`config.mk`:
```
export PLATFORM = ihp-sg13g2
export DESIGN_NAME = nibble_serial_adder_flat
export DESIGN_NICKNAME = d
export VERILOG_FILES = /design/src/rtl/nibble_serial_adder_pkg.sv /design/src/rtl/nibble_serial_adder_if.sv /design/src/rtl/rca_behavioural.sv /design/src/rtl/nibble_serial_adder.sv /design/src/flat_wrapper.sv
export SDC_FILE = /design/constraint.sdc
export NUM_CORES = 1
export LEC_CHECK = 0
export BUFFER_PORTS_ARGS = -buffer_cell sg13g2_buf_2
export CAP_MARGIN = 20
export CORE_MARGIN = 20
export CORE_UTILIZATION = 60
export DETAILED_ROUTE_END_ITERATION = 10
export PLACE_DENSITY = 0.87
export SLEW_MARGIN = 15
export SYNTH_ARGS = -nofsm -noshare
export SYNTH_HDL_FRONTEND = slang
export SYNTH_SLANG_ARGS = --single-unit
```
`constraint.sdc`:
```
create_clock -name clk -period 2.4 [get_ports clk]
set_input_delay 0.48 -clock clk [delete_from_list [all_inputs] [get_ports clk]]
set_output_delay 0.48 -clock clk [all_outputs]
set_load 0.02 [all_outputs]
```
`src/rtl/nibble_serial_adder_pkg.sv`:
```
// Shared definitions for the nibble-serial adder: nibble width, FSM
// state encoding and the nibble counter width helper.
package nibble_serial_adder_pkg;

    localparam int NIBBLE_W = 4;

    typedef enum logic [1:0] {
        IDLE = 2'd0,
        RUN  = 2'd1,
        DONE = 2'd2
    } state_t;

    // A one-nibble operand still needs a one-bit counter.
    function automatic int cntWidth(input int numNibbles);
        return (numNibbles <= 1) ? 1 : $clog2(numNibbles);
    endfunction

endpackage

```
`src/rtl/nibble_serial_adder_if.sv`:
```
// Operand and result handshakes of the nibble-serial adder. The master
// side is the producer/consumer; the slave side is the adder itself.
interface nibble_serial_adder_if #(
    parameter int WIDTH = 16
);
    logic             in_valid;
    logic             in_ready;
    logic [WIDTH-1:0] a;
    logic [WIDTH-1:0] b;
    logic             cin;
    logic             out_valid;
    logic             out_ready;
    logic [WIDTH-1:0] sum;
    logic             cout;
    logic             overflow;

    modport master (
        output in_valid, a, b, cin, out_ready,
        input  in_ready, out_valid, sum, cout, overflow
    );

    modport slave (
        input  in_valid, a, b, cin, out_ready,
        output in_ready, out_valid, sum, cout, overflow
    );
endinterface

```
`src/rtl/rca_behavioural.sv`:
```
// Behavioural 4-bit ripple-carry adder. Purely combinational; the
// caller registers its inputs and outputs.
module rca_behavioural (
    input  logic [3:0] i_a,
    input  logic [3:0] i_b,
    input  logic       i_cin,
    output logic [3:0] o_sum,
    output logic       o_cout
);
    logic [4:0] w_full;

    assign w_full = {1'b0, i_a} + {1'b0, i_b} + {4'b0000, i_cin};
    assign o_sum  = w_full[3:0];
    assign o_cout = w_full[4];
endmodule

```
`src/rtl/nibble_serial_adder.sv`:
```
// Multi-word adder that sequences WIDTH-bit operands through a single
// 4-bit adder, LSB nibble first, carrying between nibbles in a register.
module nibble_serial_adder
    import nibble_serial_adder_pkg::*;
#(
    parameter int WIDTH = 16
) (
    input  logic                  clk,
    input  logic                  rst_n,
    nibble_serial_adder_if.slave  bus
);
    localparam int N  = WIDTH / NIBBLE_W;
    localparam int CW = cntWidth(N);

    state_t              r_state;
    state_t              w_nextState;
    logic [WIDTH-1:0]    r_aShift;
    logic [WIDTH-1:0]    r_bShift;
    logic [WIDTH-1:0]    r_sumShift;
    logic [WIDTH+3:0]    w_sumConcat;
    logic                r_carry;
    logic [CW-1:0]       r_cnt;
    logic                r_cout;
    logic                r_overflow;
    logic                r_outValid;
    logic [NIBBLE_W-1:0] w_addSum;
    logic                w_addCout;
    logic                w_inReady;
    logic                w_accept;
    logic                w_lastNibble;

    rca_behavioural u_rca (
        .i_a    (r_aShift[NIBBLE_W-1:0]),
        .i_b    (r_bShift[NIBBLE_W-1:0]),
        .i_cin  (r_carry),
        .o_sum  (w_addSum),
        .o_cout (w_addCout)
    );

    assign w_inReady    = (r_state == IDLE) && rst_n;
    assign w_accept     = bus.in_valid && w_inReady;
    assign w_lastNibble = (r_cnt == CW'(N - 1));
    // New nibble enters at the top while the register shifts right by one nibble.
    assign w_sumConcat  = {w_addSum, r_sumShift};

    assign bus.in_ready  = w_inReady;
    assign bus.out_valid = r_outValid;
    assign bus.sum       = r_sumShift;
    assign bus.cout      = r_cout;
    assign bus.overflow  = r_overflow;

    // State register with synchronous active-low reset.
    always_ff @(posedge clk) begin
        if (!rst_n) begin
            r_state <= IDLE;
        end else begin
            r_state <= w_nextState;
        end
    end

    // Next-state decode: accept, walk N nibbles, then wait for the consumer.
    always_comb begin
        w_nextState = r_state;
        case (r_state)
            IDLE:    if (w_accept)      w_nextState = RUN;
            RUN:     if (w_lastNibble)  w_nextState = DONE;
            DONE:    if (bus.out_ready) w_nextState = IDLE;
            default:                    w_nextState = IDLE;
        endcase
    end

    // Datapath: operand capture, per-nibble add/shift, and result holding.
    always_ff @(posedge clk) begin
        if (!rst_n) begin
            r_aShift   <= '0;
            r_bShift   <= '0;
            r_sumShift <= '0;
            r_carry    <= 1'b0;
            r_cnt      <= '0;
            r_cout     <= 1'b0;
            r_overflow <= 1'b0;
            r_outValid <= 1'b0;
        end else begin
            case (r_state)
                IDLE: begin
                    if (w_accept) begin
                        r_aShift <= bus.a;
                        r_bShift <= bus.b;
                        r_carry  <= bus.cin;
                        r_cnt    <= '0;
                    end
                end
                RUN: begin
                    r_sumShift <= w_sumConcat[WIDTH+3:NIBBLE_W];
                    r_aShift   <= r_aShift >> NIBBLE_W;
                    r_bShift   <= r_bShift >> NIBBLE_W;
                    r_carry    <= w_addCout;
                    r_cnt      <= r_cnt + CW'(1);
                    if (w_lastNibble) begin
                        r_cout     <= w_addCout;
                        r_overflow <= (r_aShift[NIBBLE_W-1] == r_bShift[NIBBLE_W-1]) &&
                                      (w_addSum[NIBBLE_W-1] != r_aShift[NIBBLE_W-1]);
                        r_outValid <= 1'b1;
                    end
                end
                DONE: begin
                    if (bus.out_ready) begin
                        r_outValid <= 1'b0;
                    end
                end
                default: begin
                    r_outValid <= 1'b0;
                end
            endcase
        end
    end
endmodule

```
`src/flat_wrapper.sv`:
```
// flat-port wrapper written by rule: the top's interface ports become plain ports
module nibble_serial_adder_flat import nibble_serial_adder_pkg::*;
#(
    parameter int WIDTH = 16
)
  (clk, rst_n, bus_in_valid, bus_a, bus_b, bus_cin, bus_out_ready, bus_in_ready, bus_out_valid, bus_sum, bus_cout, bus_overflow);
  nibble_serial_adder_if #(.WIDTH(WIDTH)) bus_i ();
  input  logic clk;
  input  logic rst_n;
  input wire logic [$bits(bus_i.in_valid)-1:0] bus_in_valid;
  input wire logic [$bits(bus_i.a)-1:0] bus_a;
  input wire logic [$bits(bus_i.b)-1:0] bus_b;
  input wire logic [$bits(bus_i.cin)-1:0] bus_cin;
  input wire logic [$bits(bus_i.out_ready)-1:0] bus_out_ready;
  output wire logic [$bits(bus_i.in_ready)-1:0] bus_in_ready;
  output wire logic [$bits(bus_i.out_valid)-1:0] bus_out_valid;
  output wire logic [$bits(bus_i.sum)-1:0] bus_sum;
  output wire logic [$bits(bus_i.cout)-1:0] bus_cout;
  output wire logic [$bits(bus_i.overflow)-1:0] bus_overflow;
  assign bus_i.in_valid = bus_in_valid;
  assign bus_i.a = bus_a;
  assign bus_i.b = bus_b;
  assign bus_i.cin = bus_cin;
  assign bus_i.out_ready = bus_out_ready;
  assign bus_in_ready = bus_i.in_ready;
  assign bus_out_valid = bus_i.out_valid;
  assign bus_sum = bus_i.sum;
  assign bus_cout = bus_i.cout;
  assign bus_overflow = bus_i.overflow;
  nibble_serial_adder #(.WIDTH(WIDTH)) u_core (.clk(clk), .rst_n(rst_n), .bus(bus_i));
endmodule
```
`ihp-sg13g2_excerpts/config.mk`:
```
# Some lines of ihp-sg13g2/config.mk
# A value set with ?= is a default, which the design's own settings replace.
export DONT_USE_CELLS += \
sg13g2_lgcp_1 \
sg13g2_sighold \
sg13g2_slgcp_1 \
sg13g2_dfrbp_2
export IO_PLACER_V ?= Metal2
export IO_PLACER_H ?= Metal3
export CORE_MARGIN ?= 17.5
export PLACE_DENSITY ?= 0.65
export MIN_ROUTING_LAYER    ?= Metal2
export MAX_ROUTING_LAYER    ?= Metal5
```
`ihp-sg13g2_excerpts/tech.lef`:
```
# Some lines of ihp-sg13g2/lef/sg13g2_tech.lef
LAYER Metal1
  TYPE ROUTING ;
  DIRECTION HORIZONTAL ;
  PITCH 0.42 ;
  WIDTH 0.16 ;
END Metal1
LAYER Metal2
  TYPE ROUTING ;
  DIRECTION VERTICAL ;
  PITCH 0.48 ;
  WIDTH 0.20 ;
END Metal2
LAYER Metal3
  TYPE ROUTING ;
  DIRECTION HORIZONTAL ;
  PITCH 0.42 ;
  WIDTH 0.20 ;
END Metal3
LAYER Metal4
  TYPE ROUTING ;
  DIRECTION VERTICAL ;
  PITCH 0.48 ;
  WIDTH 0.20 ;
END Metal4
LAYER Metal5
  TYPE ROUTING ;
  DIRECTION HORIZONTAL ;
  PITCH 0.42 ;
  WIDTH 0.20 ;
END Metal5
# Some lines of ihp-sg13g2/lef/sg13g2_stdcell.lef
SITE CoreSite
  CLASS CORE ;
  SIZE 0.48 BY 3.78 ;
END CoreSite
```
`ihp-sg13g2_excerpts/setRC.tcl`:
```
# Some lines of ihp-sg13g2/setRC.tcl
# Resistance in kohm and capacitance in pF, per um of wire. Final timing uses extracted values instead.
set_layer_rc -layer Metal2 -resistance 2.53519E-03 -capacitance 1.69121E-04
set_layer_rc -layer Metal3 -resistance 1.54329E-03 -capacitance 1.82832E-04
set_layer_rc -layer Metal4 -resistance 6.31424E-04 -capacitance 1.66454E-04
set_layer_rc -layer Metal5 -resistance 6.84051E-04 -capacitance 8.57431E-05
set_wire_rc -signal -resistance 2.07259E-03 -capacitance 1.73072E-04
set_wire_rc -clock -resistance 2.48603E-03 -capacitance 1.44812E-04
```
`ihp-sg13g2_excerpts/cells.lib`:
```
/* Parts of the Liberty data used for synthesis and timing (excerpt, values as in the source).
   Cells: for some kinds of gate, the type with the most total area after synthesis of the first
   run. Some cells of the worst setup path after synthesis of the first run are included. Some of
   that path's arcs have their delay table, with only the index points near the path's slews and
   loads. Of an arc's conditions, only those that set its delay on the path are kept. The other
   tables are samples, cut to their first index points. Other cells, attributes and tables are
   omitted. */
/* ihp-sg13g2/lib/sg13g2_stdcell_typ_1p20V_25C.lib */
library (sg13g2_stdcell_typ_1p20V_25C) {
  delay_model : table_lookup;
  capacitive_load_unit (1,pf);
  leakage_power_unit : "1pW";
  time_unit : "1ns";
  voltage_unit : "1V";
  nom_temperature : 25;
  nom_voltage : 1.2;
  operating_conditions (sg13g2_stdcell_typ_1p20V_25C) {
    process : 1;
    temperature : 25;
    voltage : 1.2;
  }
  power_lut_template (POWER_7x7ds1) {
    variable_1 : input_transition_time;
    variable_2 : total_output_net_capacitance;
  }
  lu_table_template (TIMING_DELAY_7x7ds1) {
    variable_1 : input_net_transition;
    variable_2 : total_output_net_capacitance;
  }
  power_lut_template (passive_POWER_7x1ds1) {
    variable_1 : input_transition_time;
  }
  cell (sg13g2_buf_4) {
    area : 14.5152;
    pin (X) {
      direction : "output";
      function : "A";
      timing () {
        related_pin : "A";
        timing_sense : positive_unate;
        timing_type : combinational;
        cell_fall (TIMING_DELAY_7x7ds1) {
          index_1 ("0.0186, 0.0966, 0.174");
          index_2 ("0.001, 0.0936");
          values ( \
            "0.0624446, 0.126646", \
            "0.0998451, 0.165055", \
            "0.124525, 0.191821" \
          );
        }
      }
    }
    pin (A) {
      direction : "input";
      capacitance : 0.00370215;
      rise_capacitance : 0.0038592;
      fall_capacitance : 0.00354511;
    }
  }
  cell (sg13g2_dfrbpq_1) {
    area : 48.9888;
    cell_leakage_power : 510.516;
    pin (Q) {
      direction : "output";
      function : "IQ";
    }
    pin (CLK) {
      direction : "input";
      capacitance : 0.00276968;
      rise_capacitance : 0.00296935;
      fall_capacitance : 0.00253673;
      internal_power () {
        rise_power (passive_POWER_7x1ds1) {
          index_1 ("0.0186, 0.0966, 0.174");
          values ( \
            "0.0110468, 0.0106605, 0.0106869" \
          );
        }
      }
    }
    pin (D) {
      direction : "input";
      capacitance : 0.00141962;
      rise_capacitance : 0.00140953;
      fall_capacitance : 0.00142972;
    }
    pin (RESET_B) {
      direction : "input";
      capacitance : 0.00508666;
      rise_capacitance : 0.00509659;
      fall_capacitance : 0.00507838;
    }
    ff (IQ,IQN) {
      clear : "RESET_B'";
      clocked_on : "CLK";
      next_state : "D";
    }
  }
  cell (sg13g2_mux2_1) {
    area : 18.144;
    cell_leakage_power : 246.339;
    pin (X) {
      direction : "output";
      function : "(!S*A0)+(S*A1)";
      timing () {
        related_pin : "S";
        timing_sense : negative_unate;
        timing_type : combinational;
        when : "(A0 * !A1)";
        cell_rise (TIMING_DELAY_7x7ds1) {
          index_1 ("0.0186, 0.0966");
          index_2 ("0.001, 0.0234, 0.039");
          values ( \
            "0.115562, 0.184804, 0.228487", \
            "0.148863, 0.218209, 0.261906" \
          );
        }
      }
      internal_power () {
        related_pin : "S";
        rise_power (POWER_7x7ds1) {
          index_1 ("0.0186, 0.0966, 0.174");
          index_2 ("0.001, 0.0234, 0.039");
          values ( \
            "0.00907677, 0.00945737, 0.00948487", \
            "0.00898543, 0.00934673, 0.00940513", \
            "0.00895423, 0.00924473, 0.00930633" \
          );
        }
      }
    }
    pin (A0) {
      direction : "input";
      capacitance : 0.00278055;
      rise_capacitance : 0.00282301;
      fall_capacitance : 0.00273808;
    }
    pin (A1) {
      direction : "input";
      capacitance : 0.00288461;
      rise_capacitance : 0.0029269;
      fall_capacitance : 0.00284232;
    }
    pin (S) {
      direction : "input";
      capacitance : 0.00505031;
      rise_capacitance : 0.00509659;
      fall_capacitance : 0.00500403;
    }
  }
  cell (sg13g2_nand2_1) {
    area : 7.2576;
    cell_leakage_power : 81.2456;
    pin (Y) {
      direction : "output";
      function : "!(A*B)";
    }
    pin (A) {
      direction : "input";
      capacitance : 0.00288593;
      rise_capacitance : 0.00292764;
      fall_capacitance : 0.00284422;
    }
    pin (B) {
      direction : "input";
      capacitance : 0.00297812;
      rise_capacitance : 0.00309603;
      fall_capacitance : 0.0028602;
    }
  }
  cell (sg13g2_nand3_1) {
    area : 9.072;
    pin (Y) {
      direction : "output";
      function : "!(A*B*C)";
      timing () {
        related_pin : "B";
        timing_sense : negative_unate;
        timing_type : combinational;
        cell_fall (TIMING_DELAY_7x7ds1) {
          index_1 ("0.0186, 0.0966");
          index_2 ("0.001, 0.0234, 0.039");
          values ( \
            "0.0533148, 0.188643, 0.281644", \
            "0.0793009, 0.223065, 0.316535" \
          );
        }
      }
    }
    pin (A) {
      direction : "input";
      capacitance : 0.00287977;
      rise_capacitance : 0.00291574;
      fall_capacitance : 0.0028438;
    }
    pin (B) {
      direction : "input";
      capacitance : 0.00300949;
      rise_capacitance : 0.00311491;
      fall_capacitance : 0.00290407;
    }
    pin (C) {
      direction : "input";
      capacitance : 0.00297917;
      rise_capacitance : 0.00310025;
      fall_capacitance : 0.00285809;
    }
  }
  cell (sg13g2_nor2_1) {
    area : 7.2576;
    cell_leakage_power : 82.9235;
    pin (Y) {
      direction : "output";
      function : "!(A+B)";
    }
    pin (A) {
      direction : "input";
      capacitance : 0.00304068;
      rise_capacitance : 0.00301218;
      fall_capacitance : 0.00306918;
    }
    pin (B) {
      direction : "input";
      capacitance : 0.00291906;
      rise_capacitance : 0.00299277;
      fall_capacitance : 0.00284534;
    }
  }
  cell (sg13g2_o21ai_1) {
    area : 9.072;
    pin (Y) {
      direction : "output";
      function : "!((A1+A2)*B1)";
      timing () {
        related_pin : "A2";
        timing_sense : negative_unate;
        timing_type : combinational;
        cell_fall (TIMING_DELAY_7x7ds1) {
          index_1 ("0.0186, 0.0966");
          index_2 ("0.001, 0.0234");
          values ( \
            "0.0393224, 0.133673", \
            "0.0625656, 0.168741" \
          );
        }
      }
    }
    pin (A1) {
      direction : "input";
      capacitance : 0.00337155;
      rise_capacitance : 0.00346418;
      fall_capacitance : 0.00327892;
    }
    pin (A2) {
      direction : "input";
      capacitance : 0.0033406;
      rise_capacitance : 0.00352754;
      fall_capacitance : 0.00315366;
    }
    pin (B1) {
      direction : "input";
      capacitance : 0.00320963;
      rise_capacitance : 0.00329962;
      fall_capacitance : 0.00311964;
    }
  }
}
```
* Yosys cells after proc, flatten, opt, wreduce, memory -nomap -nowiden *
Index checks and enable logic that the tools add are counted.

storage, ports and cells
  flip-flop bits (word level) = 56
  bits of input ports = 37

cells by class
  add/sub/neg operators = 3
  eq/ne operators = 8
  multiplexer cells = 15
  bitwise gates (word level) = 1
  reduce and logical (&&, ||, !) cells = 9

operators by type and width
  kind                                                  count
  case mux 16 bit (2 select lines)                      2
  2-to-1 mux 16 bit                                     2
  2-to-1 mux 2 bit                                      4
  case mux 2 bit (3 select lines)                       1
  AND reduction 3 bit                                   2
  adder 4 x 4 -> 5 bit                                  1
  adder 5 x 1 -> 5 bit                                  1
  equality test 2 bit (second input constant)           2
  != test 2 x 1 -> 1 bit (second input constant)        2
  case mux 2 bit (2 select lines)                       1
  AND reduction 2 bit                                   2
  logical AND 1 bit                                     3
  2-to-1 mux 1 bit                                      3
  case mux 1 bit (3 select lines)                       1
  adder 2 x 1 -> 2 bit (second input constant)          1
  equality test 2 x 1 -> 1 bit (second input constant)  1
  zero test 2 bit                                       1
  != test 2 bit (second input constant)                 1
  case mux 1 bit (2 select lines)                       1
  nonzero test 2 bit                                    1
  equality test 1 bit                                   1
  != test 1 bit                                         1
  NOT 1 bit                                             1

* Depth between registers and ports, before layout *
Gate-level depths: netlist of the first run.

  depth after elaboration = 5
  depth in mapped cells = 7
  depth with buffers taken out = 5

* Hierarchy *
Synthesis of the first run repeated with hierarchy kept, for this count alone.

unflattened totals
  cell total of the unflattened synthesis = 318
  area, all modules = 5477.3 sq um

modules (own cells, without submodules)
  module               times used  cells an instance  area an instance (sq um)  seq. area each (sq um)
  nibble_serial_adder  1           297                5234.2                    2743.4
  rca_behavioural      1           21                 243.1                     0.0

* Least setup slack after synthesis of the first run *
Ideal clock, no wire load.

  kind = input-to-reg
  from = in rst_n
  to = reg u_core.r_carry
  library setup time = 134 ps
  arrival time = 1047 ps
  data required time = 2266 ps
  slack = 1219 ps
  cell stages on the path = 6
  cell sequence = buf_8 -> nand3_1 -> buf_4 -> mux2_1 -> o21ai_1 -> nor4_2

on the way
  cells in the longest elaborated chain, start to end = 4

ends and longest elaborated chain
  item                              RTL line                   source
  start, declared                   flat_wrapper.sv:9          input logic rst_n;
  logical AND 1 bit                 nibble_serial_adder.sv:40  assign w_inReady = (r_state == IDLE) && rst_n;
  logical AND 1 bit                 nibble_serial_adder.sv:41  assign w_accept = bus.in_valid && w_inReady;
  != test 2 x 1 -> 1 bit (no line)  --
  AND reduction 2 bit (no line)     --
  end signal, assigned              nibble_serial_adder.sv:89  r_carry <= bus.cin;
  end signal, assigned              nibble_serial_adder.sv:97  r_carry <= w_addCout;
  end, declared                     nibble_serial_adder.sv:21  logic r_carry;

Several ways; a longest one is shown, not always the timed one.
A chain may end at the register's enable or synchronous reset.

* Worst setup path after layout of the first run *
  from = in rst_n
  to = reg u_core.r_aShift[2]

on the way
  cells in the longest elaborated chain, start to end = 4

ends and longest elaborated chain
  item                              RTL line                   source
  logical AND 1 bit                 nibble_serial_adder.sv:40
  logical AND 1 bit                 nibble_serial_adder.sv:41
  != test 2 x 1 -> 1 bit (no line)  --
  AND reduction 2 bit (no line)     --
  end signal, assigned              nibble_serial_adder.sv:87  r_aShift <= bus.a;
  end signal, assigned              nibble_serial_adder.sv:95  r_aShift <= r_aShift >> NIBBLE_W;
  end, declared                     nibble_serial_adder.sv:17  logic [WIDTH-1:0] r_aShift;

Several ways; a longest one is shown, not always the timed one.

* Use of the excerpt's cells after synthesis of the first run *
instances and area
  cell                           count  total area (sq um)
  dfrbpq_1                       56     2743.4
  mux2_1                         25     453.6
  nor2_1                         61     442.7
  nand2_1                        33     239.5
  o21ai_1                        8      72.6
  nand3_1                        7      63.5
  buf_4                          2      29.0
  types not in the excerpt (24)  112    1162.7
  all cells                      304    5207.0

* Slew, load and delay along the worst setup path after synthesis of the first run *
Ideal clock, no wire load.

start of the path
  kind = input-to-reg
  arrival at the input port = 0.4800 ns

arc by arc
  cell     timing arc  edge in and out  input slew (ns)  fanout  load capacitance (pF)  arc delay (ns)  arrival at the output (ns)
  buf_8    A->X        rise->rise       0.0000           7       0.0218                 0.0550          0.5350
  nand3_1  B->Y        rise->fall       0.0235           1       0.0036                 0.0704          0.6053
  buf_4    A->X        fall->fall       0.0583           8       0.0469                 0.1135          0.7189
  mux2_1   S->X        fall->rise       0.0506           1       0.0035                 0.1370          0.8559
  o21ai_1  A2->Y       rise->fall       0.0357           1       0.0058                 0.0653          0.9212
  nor4_2   A->Y        fall->rise       0.0546           1       0.0014                 0.1254          1.0467

at the end point
  arrival time = 1.0467 ns
  data required time = 2.2656 ns
  slack = 1.2189 ns

==> impl_metrics.json, run 1 <==
{
  "outcome": "finished clean",
  "synthMuxAreaShare_pct": 8.71,
  "drv_cap": 0,
  "post-cts-setup-buffer-count": 0,
  "drv_fanout": 0,
  "crit-reg2reg-launch": "u_core.r_state[1]$_SDFFE_PN0P_",
  "r2r_cells": 7,
  "cts_tree": "built",
  "cp.arrival_ns": 1.39,
  "worstHoldStart": "u_core.bus.sum[2]$_SDFFE_PN0P_",
  "num-fill-cells": 352,
  "yosysTopAreaCellShare_pct": 52.7,
  "hold_depth": 2,
  "finalCriticalPeriod_ns": 1.27,
  "syn_area_per_cell_sq_um": 17.1,
  "final_nets": 466,
  "timing.hold.ws_ns": 0.299,
  "drc_errors": 0,
  "num_tap_cells": 0,
  "hold_end": "u_core.bus.sum[2]$_SDFFE_PN0P_",
  "r2r-end": "u_core.r_aShift[2]$_SDFFE_PN0P_",
  "finalMaxSlewViolations": 0,
  "reg2reg_slack_ns": 1.18,
  "tightest_slew_ns": 0.230,
  "gr-usage-metal4_pct": 0,
  "fin_area_sq_um": 6190,
  "place_congestion": 0.505,
  "crit_path_end_kind": "flip-flop",
  "synth_top_area_cell": "dfrbpq_1",
  "synth_seq_cells": 56,
  "core_area_sq_um": 8050,
  "syn-instance-count": 304,
  "root_buffer": "buf_4",
  "start_util_pct": 64.7,
  "place_hpwl_um": 7530,
  "ctsHoldBuffers": 0,
  "rsz0062_at_grt": "no",
  "crit_fanout": 8,
  "syn_area_sq_um": 5210,
  "fmax_mhz": 785,
  "grt_max_degree": 9,
  "avgRoutedWirePerCell_um": 22.0,
  "grt_pass1_wl_um": 15300,
  "rows": 23,
  "power_mw": 1.87,
  "max-vdd-ir-drop_uv": 2680,
  "clockBufferDepth": 2,
  "postRouteWirelength_um": 9390,
  "clk_pin_slew_worst_paths_ns": 0.05,
  "startpoint_type": "input pin",
  "cp_data_required_time_ns": 2.52,
  "relSlewSlack_pct": 90.8,
  "grtUsageTotal_pct": 7.68,
  "vias": 2320,
  "total_leakage_power_nw": 149,
  "ant_nets": 0,
  "ys_warn_count": 1,
  "synth_comb_area_leader": "simple AND/OR/NAND/NOR gates",
  "setup_viol_count_final": 0,
  "drt_pre_antenna_iters": 4,
  "synth-simple-area-share_pct": 23.3,
  "dieArea_sq_um": 17700,
  "power_density_nw_per_um2": 302,
  "min_period_over_period_pct": 53.1,
  "fin_cells": 427,
  "finClkSkew_ns": 0.00493,
  "post_cts_resize_count": 0,
  "antenna_found_initial": 0,
  "grt_use_metal2_pct": 20.3,
  "synthTopCellsByArea": "dfrbpq_1 (53%), mux2_1 (8.7%), nor2_1 (8.5%)",
  "drive_gt1_share_pct": 17.6,
  "diodes": 0,
  "cts_sinks": 56,
  "use_metal3_pct": 11.5,
  "critPathKind": "input pin to flip-flop",
  "die_w_um": 133,
  "hp-class": "flip-flop to flip-flop",
  "synth_ff_type": "dfrbpq_1",
  "grt_overflow": 0,
  "dp_cells": 418,
  "ios": 57,
  "area_growth_pct": 18.8,
  "numPortBuffers": 56,
  "synth_cell_types": 31,
  "finalSetupTns_ns": 0,
  "gr-max-usage-layer": "Metal2",
  "vias_per_cell": 5.43,
  "drt_iter0_drc": 125,
  "die_h_um": 133,
  "clk_latency_ns": 0.23,
  "synth_xor_area_share_pct": 1.67,
  "ys_seq_area_share_pct": 52.7,
  "cts_buffers": 9,
  "htreeDepth": 3,
  "hold_violations": 0,
  "synth_compound_area_share_pct": 8.43,
  "grt_pass1_vias": 2449,
  "place_area_sq_um": 6060
}
## worst max-delay path, cell delays in order
cell     delay (ns)
buf_2          0.10
nand3_1        0.06
buf_1          0.17
buf_1          0.26
mux2_1         0.21
nor2_1         0.06
nor3_1         0.04
## cell type report
type	count	area (sq um)	share of cell area, %
sequential	56	2740	44.3
clock buffer	9	131	2.11
tie	56	406	6.57
multi-input combinational	221	2200	35.5
timing repair buffer	80	682	11.0
inverter	5	29.0	0.469
## worst max-delay path by stage
stage	start	endpoint	slack [ns]	cells past startpoint
floorplan	rst_n	u_core.r_carry$_SDFFE_PN0P_	1.22	6
global route	rst_n	u_core.r_aShift[3]$_SDFFE_PN0P_	1.04	7
finish	rst_n	u_core.r_aShift[2]$_SDFFE_PN0P_	1.13	7
global placement	rst_n	u_core.r_aShift[1]$_SDFFE_PN0P_	0.93	7
detailed placement	rst_n	u_core.r_aShift[2]$_SDFFE_PN0P_	0.88	7
CTS	rst_n	bus_in_ready	1.13	3
## cells by family (layout without fill, tap and decap cells)
kind of cell    Yosys count  in the layout
other cells               1             56
simple gates            146            146
xor+xnor                  6              6
buf+inv                  26             94
mux                      25             25
flops                    56             56
compound gates           44             44
## sequential cells by signal, indices dropped and copies added (netlist names)
| signal | cells |
|---|---|
| u_core.r_carry | 1 |
| u_core.r_cnt | 2 |
| u_core.bus.sum | 16 |
| u_core.bus.overflow | 1 |
| u_core.r_state | 2 |
| u_core.r_aShift | 16 |
| u_core.bus.out_valid | 1 |
| u_core.r_bShift | 16 |
| u_core.bus.cout | 1 |
## through the flow
stage | setup WS [ns] | utilization [%]
after floorplan | 1.22 | -
after global placement | 0.926 | 75.2
after detailed placement | 0.884 | 75.2
after CTS | 1.13 | 76.8
after global routing | 1.04 | 76.8
final | 1.13 | 76.8
## power by group
| group | total, mW | switching (mW) | internal (mW) |
|---|---|---|---|
| combinational | 0.195 | 0.106 | 0.0890 |
| clock | 0.325 | 0.186 | 0.138 |
| sequential | 1.35 | 0.0276 | 1.32 |
| total | 1.87 | 0.320 | 1.55 |
## placed cells by master (no fill, tap or decap), types with 3 or more instances in the layout
cell,n
nor2_1,61
buf_2,56
dfrbpq_1,56
tiehi,56
nand2_1,33
nor3_1,26
mux2_1,25
buf_1,24
a21oi_1,22
a22oi_1,9
buf_4,9
o21ai_1,8
nand3_1,7
inv_1,4
or2_1,4
xnor2_1,4
and3_1,3
## Yosys cell counts (3+ instances only)
library cell and n:
nand3_1 7, and3_1 3, buf_8 4, xnor2_1 4, nor2_1 61, mux2_1 25
a21oi_1 22, buf_1 15, o21ai_1 8, nor3_1 26, a22oi_1 9, dfrbpq_1 56
or2_1 4, nand2_1 33, inv_1 4
## per-layer routing
layer   part of all wire (%)  wire length [um]
Metal2                    57              5340
Metal3                    41              3830
Metal4                   2.3               217
Metal5                     0                 0
Power figures use the tool's default switching activity.
==> run 2: changes to the inputs <==
Settings changed: CORE_UTILIZATION 60 to 56, PLACE_DENSITY 0.87 to 0.82.
Clock period 2.4 ns to 1.3 ns, I/O delays scaled along.
==> impl_metrics.json, run 2 (same netlist as run 1, synthesis figures left out) <==
{
  "htreeDepth": 3,
  "grt_pass1_wl_um": 15700,
  "rsz0062_at_grt": "no",
  "core_area_sq_um": 8710,
  "ant_nets": 0,
  "numPortBuffers": 56,
  "final_nets": 470,
  "drt_pre_antenna_iters": 4,
  "reg2reg_slack_ns": 0.12,
  "max-vdd-ir-drop_uv": 5080,
  "finClkSkew_ns": 0.00590,
  "place_congestion": 0.508,
  "root_buffer": "buf_4",
  "drv_fanout": 0,
  "crit-reg2reg-launch": "u_core.r_state[0]$_SDFFE_PN0P_",
  "drt_iter0_drc": 104,
  "vias": 2309,
  "rows": 24,
  "area_growth_pct": 19.8,
  "cts_sinks": 56,
  "dp_cells": 422,
  "startpoint_type": "flip-flop",
  "grt_overflow": 0,
  "hp-class": "input pin to flip-flop",
  "hold_end": "u_core.r_aShift[15]$_SDFFE_PN0P_",
  "post-cts-setup-buffer-count": 0,
  "worstHoldStart": "bus_a[15]",
  "drv_cap": 0,
  "clk_pin_slew_worst_paths_ns": 0.05,
  "grt_max_degree": 9,
  "fmax_mhz": 846,
  "finalSetupTns_ns": 0,
  "cp_data_required_time_ns": 1.39,
  "finalCriticalPeriod_ns": 1.18,
  "outcome": "finished clean",
  "setup_slack_ns": 0.118,
  "power_mw": 3.45,
  "avgRoutedWirePerCell_um": 22.6,
  "start_util_pct": 59.8,
  "total_leakage_power_nw": 178,
  "finalMaxSlewViolations": 0,
  "antenna_found_initial": 0,
  "post_cts_resize_count": 0,
  "critPathKind": "flip-flop to flip-flop",
  "final_common_cell": "buf_2",
  "dieArea_sq_um": 18600,
  "grtUsageTotal_pct": 7.59,
  "setup_viol_count_final": 0,
  "vias_per_cell": 5.36,
  "layout_common_cells": "buf_2 (63), nor2_1 (61), dfrbpq_1 (56), tiehi (56), nand2_1 (33)",
  "place_hpwl_um": 7850,
  "num-fill-cells": 435,
  "diodes": 0,
  "fin_cells": 431,
  "utilization_pct": 71.6,
  "min_period_over_period_pct": 90.9,
  "clk_latency_ns": 0.23,
  "hold_violations": 0,
  "ios": 57,
  "postRouteWirelength_um": 9740,
  "tightest_slew_ns": 0.221,
  "drc_errors": 0,
  "power_density_nw_per_um2": 554,
  "die_h_um": 136,
  "fin_area_sq_um": 6240,
  "clockBufferDepth": 2,
  "r2r-end": "u_core.r_bShift[9]$_SDFFE_PN0P_",
  "cts_buffers": 9,
  "relSlewSlack_pct": 91.2,
  "dpl_worst_slack_ns": 0.0839,
  "crit_fanout": 8,
  "crit_path_end_kind": "flip-flop",
  "die_w_um": 136,
  "timing.hold.ws_ns": 0.210,
  "grt_pass1_vias": 2549,
  "ctsHoldBuffers": 0,
  "r2r_cells": 5,
  "cp.arrival_ns": 1.27,
  "drive_gt1_share_pct": 19.3,
  "place_area_sq_um": 6110,
  "cts_tree": "built",
  "num_tap_cells": 0,
  "hold_depth": 3
}
## run 2: area by class of cell
class,count,area (sq um),share of cell area (%)
clock buffers,9,131,2.09
inverters,5,29.0,0.466
multi-input cells,221,2200,35.2
flip-flops and latches,56,2740,44.0
tie cells,56,406,6.52
repair buffers,84,731,11.7
## run 2: power by group
part           internal, mW  switching [mW]  total, mW
Clock                 0.255           0.336      0.591
Combinational         0.170           0.202      0.372
Sequential             2.44          0.0505       2.49
## run 2: worst max path at each step
| stage | slack, ns | end | depth (start not counted) | from |
|---|---|---|---|---|
| finish | 0.12 | u_core.r_bShift[9]$_SDFFE_PN0P_ | 5 | u_core.r_state[0]$_SDFFE_PN0P_ |
| global route | 0.05 | u_core.r_bShift[9]$_SDFFE_PN0P_ | 5 | u_core.r_state[0]$_SDFFE_PN0P_ |
| CTS | 0.11 | u_core.r_bShift[10]$_SDFFE_PN0P_ | 5 | u_core.r_state[0]$_SDFFE_PN0P_ |
| detailed placement | 0.08 | u_core.r_bShift[9]$_SDFFE_PN0P_ | 7 | rst_n |
| global placement | 0.18 | u_core.r_bShift[9]$_SDFFE_PN0P_ | 7 | rst_n |
| floorplan | 0.34 | u_core.r_carry$_SDFFE_PN0P_ | 6 | rst_n |
## run 2: worst max-delay path, stage by stage (launching register included)
cell      delay, ns
dfrbpq_1       0.25
nor2b_2        0.21
buf_1          0.19
buf_1          0.21
nor2_1         0.08
nor3_1         0.10
## run 2: layer usage
layer   wire [um]  global-route usage (%)
Metal2       5550                    20.6
Metal4        253                   0.128
Metal5          0                       0
Metal3       3940                    10.8
==> run 3: changes to the inputs <==
Settings changed: CORE_UTILIZATION 56 to 29, CTS_CLUSTER_DIAMETER set to 40, PLACE_DENSITY 0.82 to unset.
==> impl_metrics.json, run 3 (same netlist as run 1, synthesis figures left out) <==
{
  "crit_chain": "nor2b_2 > buf_1 > buf_1 > nor2_1 > nor3_1",
  "num-fill-cells": 1158,
  "finalMaxSlewViolations": 0,
  "relSlewSlack_pct": 90.1,
  "cts_tree": "built",
  "utilization_pct": 36.4,
  "path_buf_inv": 2,
  "postRouteWirelength_um": 10000,
  "startpoint_type": "flip-flop",
  "post_cts_resize_count": 0,
  "p_comb_share_pct": 10.6,
  "cp_data_required_time_ns": 1.40,
  "cts_buffers": 9,
  "worstHoldStart": "bus_b[13]",
  "r2r-end": "u_core.r_bShift[10]$_SDFFE_PN0P_",
  "fmax_mhz": 870,
  "switching_share_pct": 17.3,
  "vias": 2264,
  "ant_nets": 0,
  "cpPeakStageDelay_ns": 0.24,
  "cts_sinks": 56,
  "rows": 34,
  "post-cts-setup-buffer-count": 0,
  "cp.arrival_ns": 1.25,
  "place_hpwl_um": 8130,
  "root_buffer": "buf_4",
  "drv_cap": 0,
  "layout_common_cells": "buf_2 (63), nor2_1 (61), dfrbpq_1 (56), tiehi (56), nand2_1 (33)",
  "setup_viol_count_final": 0,
  "place_congestion": 0.522,
  "tightest_slew_ns": 0.247,
  "finalSetupTns_ns": 0,
  "diodes": 0,
  "max-vdd-ir-drop_uv": 3240,
  "total_leakage_power_nw": 694,
  "fin_cells": 431,
  "grt_max_degree": 9,
  "p_sw_uw": 600,
  "ios": 57,
  "hold_violations": 0,
  "finClkSkew_ns": 0.00601,
  "place_area_sq_um": 6110,
  "hold_depth": 3,
  "crit-reg2reg-launch": "u_core.r_state[0]$_SDFFE_PN0P_",
  "setup_slack_ns": 0.151,
  "grtUsageTotal_pct": 4.55,
  "crit_path_start": "u_core.r_state[0]$_SDFFE_PN0P_",
  "hold_end": "u_core.r_bShift[13]$_SDFFE_PN0P_",
  "final_nets": 470,
  "htreeDepth": 3,
  "final_common_cell": "buf_2",
  "outcome": "finished clean",
  "numPortBuffers": 56,
  "ctsHoldBuffers": 0,
  "finalCriticalPeriod_ns": 1.15,
  "start_util_pct": 30.4,
  "reg2reg_slack_ns": 0.15,
  "dpl_worst_slack_ns": 0.157,
  "drt_pre_antenna_iters": 4,
  "avgRoutedWirePerCell_um": 23.3,
  "grt_pass1_wl_um": 15600,
  "fin_area_sq_um": 6240,
  "area_growth_pct": 19.8,
  "dp_cells": 422,
  "r2r_cells": 5,
  "drive_gt1_share_pct": 19.3,
  "clk_pin_slew_worst_paths_ns": 0.05,
  "drv_fanout": 0,
  "grt_pass1_vias": 2253,
  "die_w_um": 174,
  "slowest_stage": "dfrbpq_1",
  "drt_iter0_drc": 113,
  "grt_overflow": 0,
  "critPathKind": "flip-flop to flip-flop",
  "die_h_um": 174,
  "vias_per_cell": 5.25,
  "drc_errors": 0,
  "dieArea_sq_um": 30300,
  "core_area_sq_um": 17100,
  "num_tap_cells": 0,
  "rsz0062_at_grt": "no",
  "internal_power_mw": 2.86,
  "clockBufferDepth": 2,
  "crit_family": "buffers and inverters",
  "seqPwrFrac_pct": 71.8,
  "crit_path_end_kind": "flip-flop",
  "power_density_nw_per_um2": 555,
  "pwr-share-clk_pct": 17.6,
  "hp-class": "input pin to flip-flop",
  "min_period_over_period_pct": 88.4,
  "antenna_found_initial": 0,
  "worst_path_most_repeated_cell": "buf_1",
  "crit_fanout": 8,
  "clk_latency_ns": 0.23
}
[run 3: cell counts in the layout (fill, tap and decap cells not counted)]
Identical to the previous run, type by type.
[run 3: power groups by stage]
stage	logic [mW]	clock network (mW)	registers (mW)
floorplan	0.260	0	2.51
global placement	0.361	0	2.52
detailed placement	0.368	0	2.52
CTS	0.370	0.641	2.48
global route	0.411	0.691	2.49
finish	0.367	0.611	2.49
[run 3: how the worst max path moves through the flow]
stage	end	slack (ns)	depth (start not counted)
2_1_floorplan	u_core.r_carry$_SDFFE_PN0P_	0.34	6
3_3_place_gp	u_core.r_bShift[1]$_SDFFE_PN0P_	0.18	7
3_5_place_dp	u_core.r_bShift[10]$_SDFFE_PN0P_	0.16	5
4_1_cts	u_core.r_bShift[10]$_SDFFE_PN0P_	0.14	5
5_1_grt	u_core.r_bShift[5]$_SDFFE_PN0P_	0.05	5
6_report	u_core.r_bShift[10]$_SDFFE_PN0P_	0.15	5
[run 3: routing by layer]
| metal | track usage [%] | routed length [um] | vias to the layer above |
|---|---|---|---|
| Metal5 | 0 | 0 | - |
| Metal4 | 0 | 129 | 0 |
| Metal3 | 6.61 | 4080 | 26 |
| Metal2 | 12.3 | 5830 | 962 |
| Metal1 | - | - | 1276 |
[run 3: worst min-delay path: stages]
cell and delay [ns]:
buf_2 0.06, a22oi_1 0.06, nor2_1 0.04
[run 3: stage by stage]
stage               power (mW)  hold WS [ns]
floorplan                 2.77         0.290
global placement          2.88         0.288
detailed placement        2.89         0.293
CTS                       3.50         0.189
global route              3.59         0.174
finish                    3.46         0.206
[run 3: final cells by class]
type	count	area (sq um)	area share (%)
inverter	5	29.0	0.466
sequential	56	2740	44.0
timing repair buffer	84	731	11.7
multi-input combinational	221	2200	35.2
clock buffer	9	131	2.09
tie	56	406	6.52
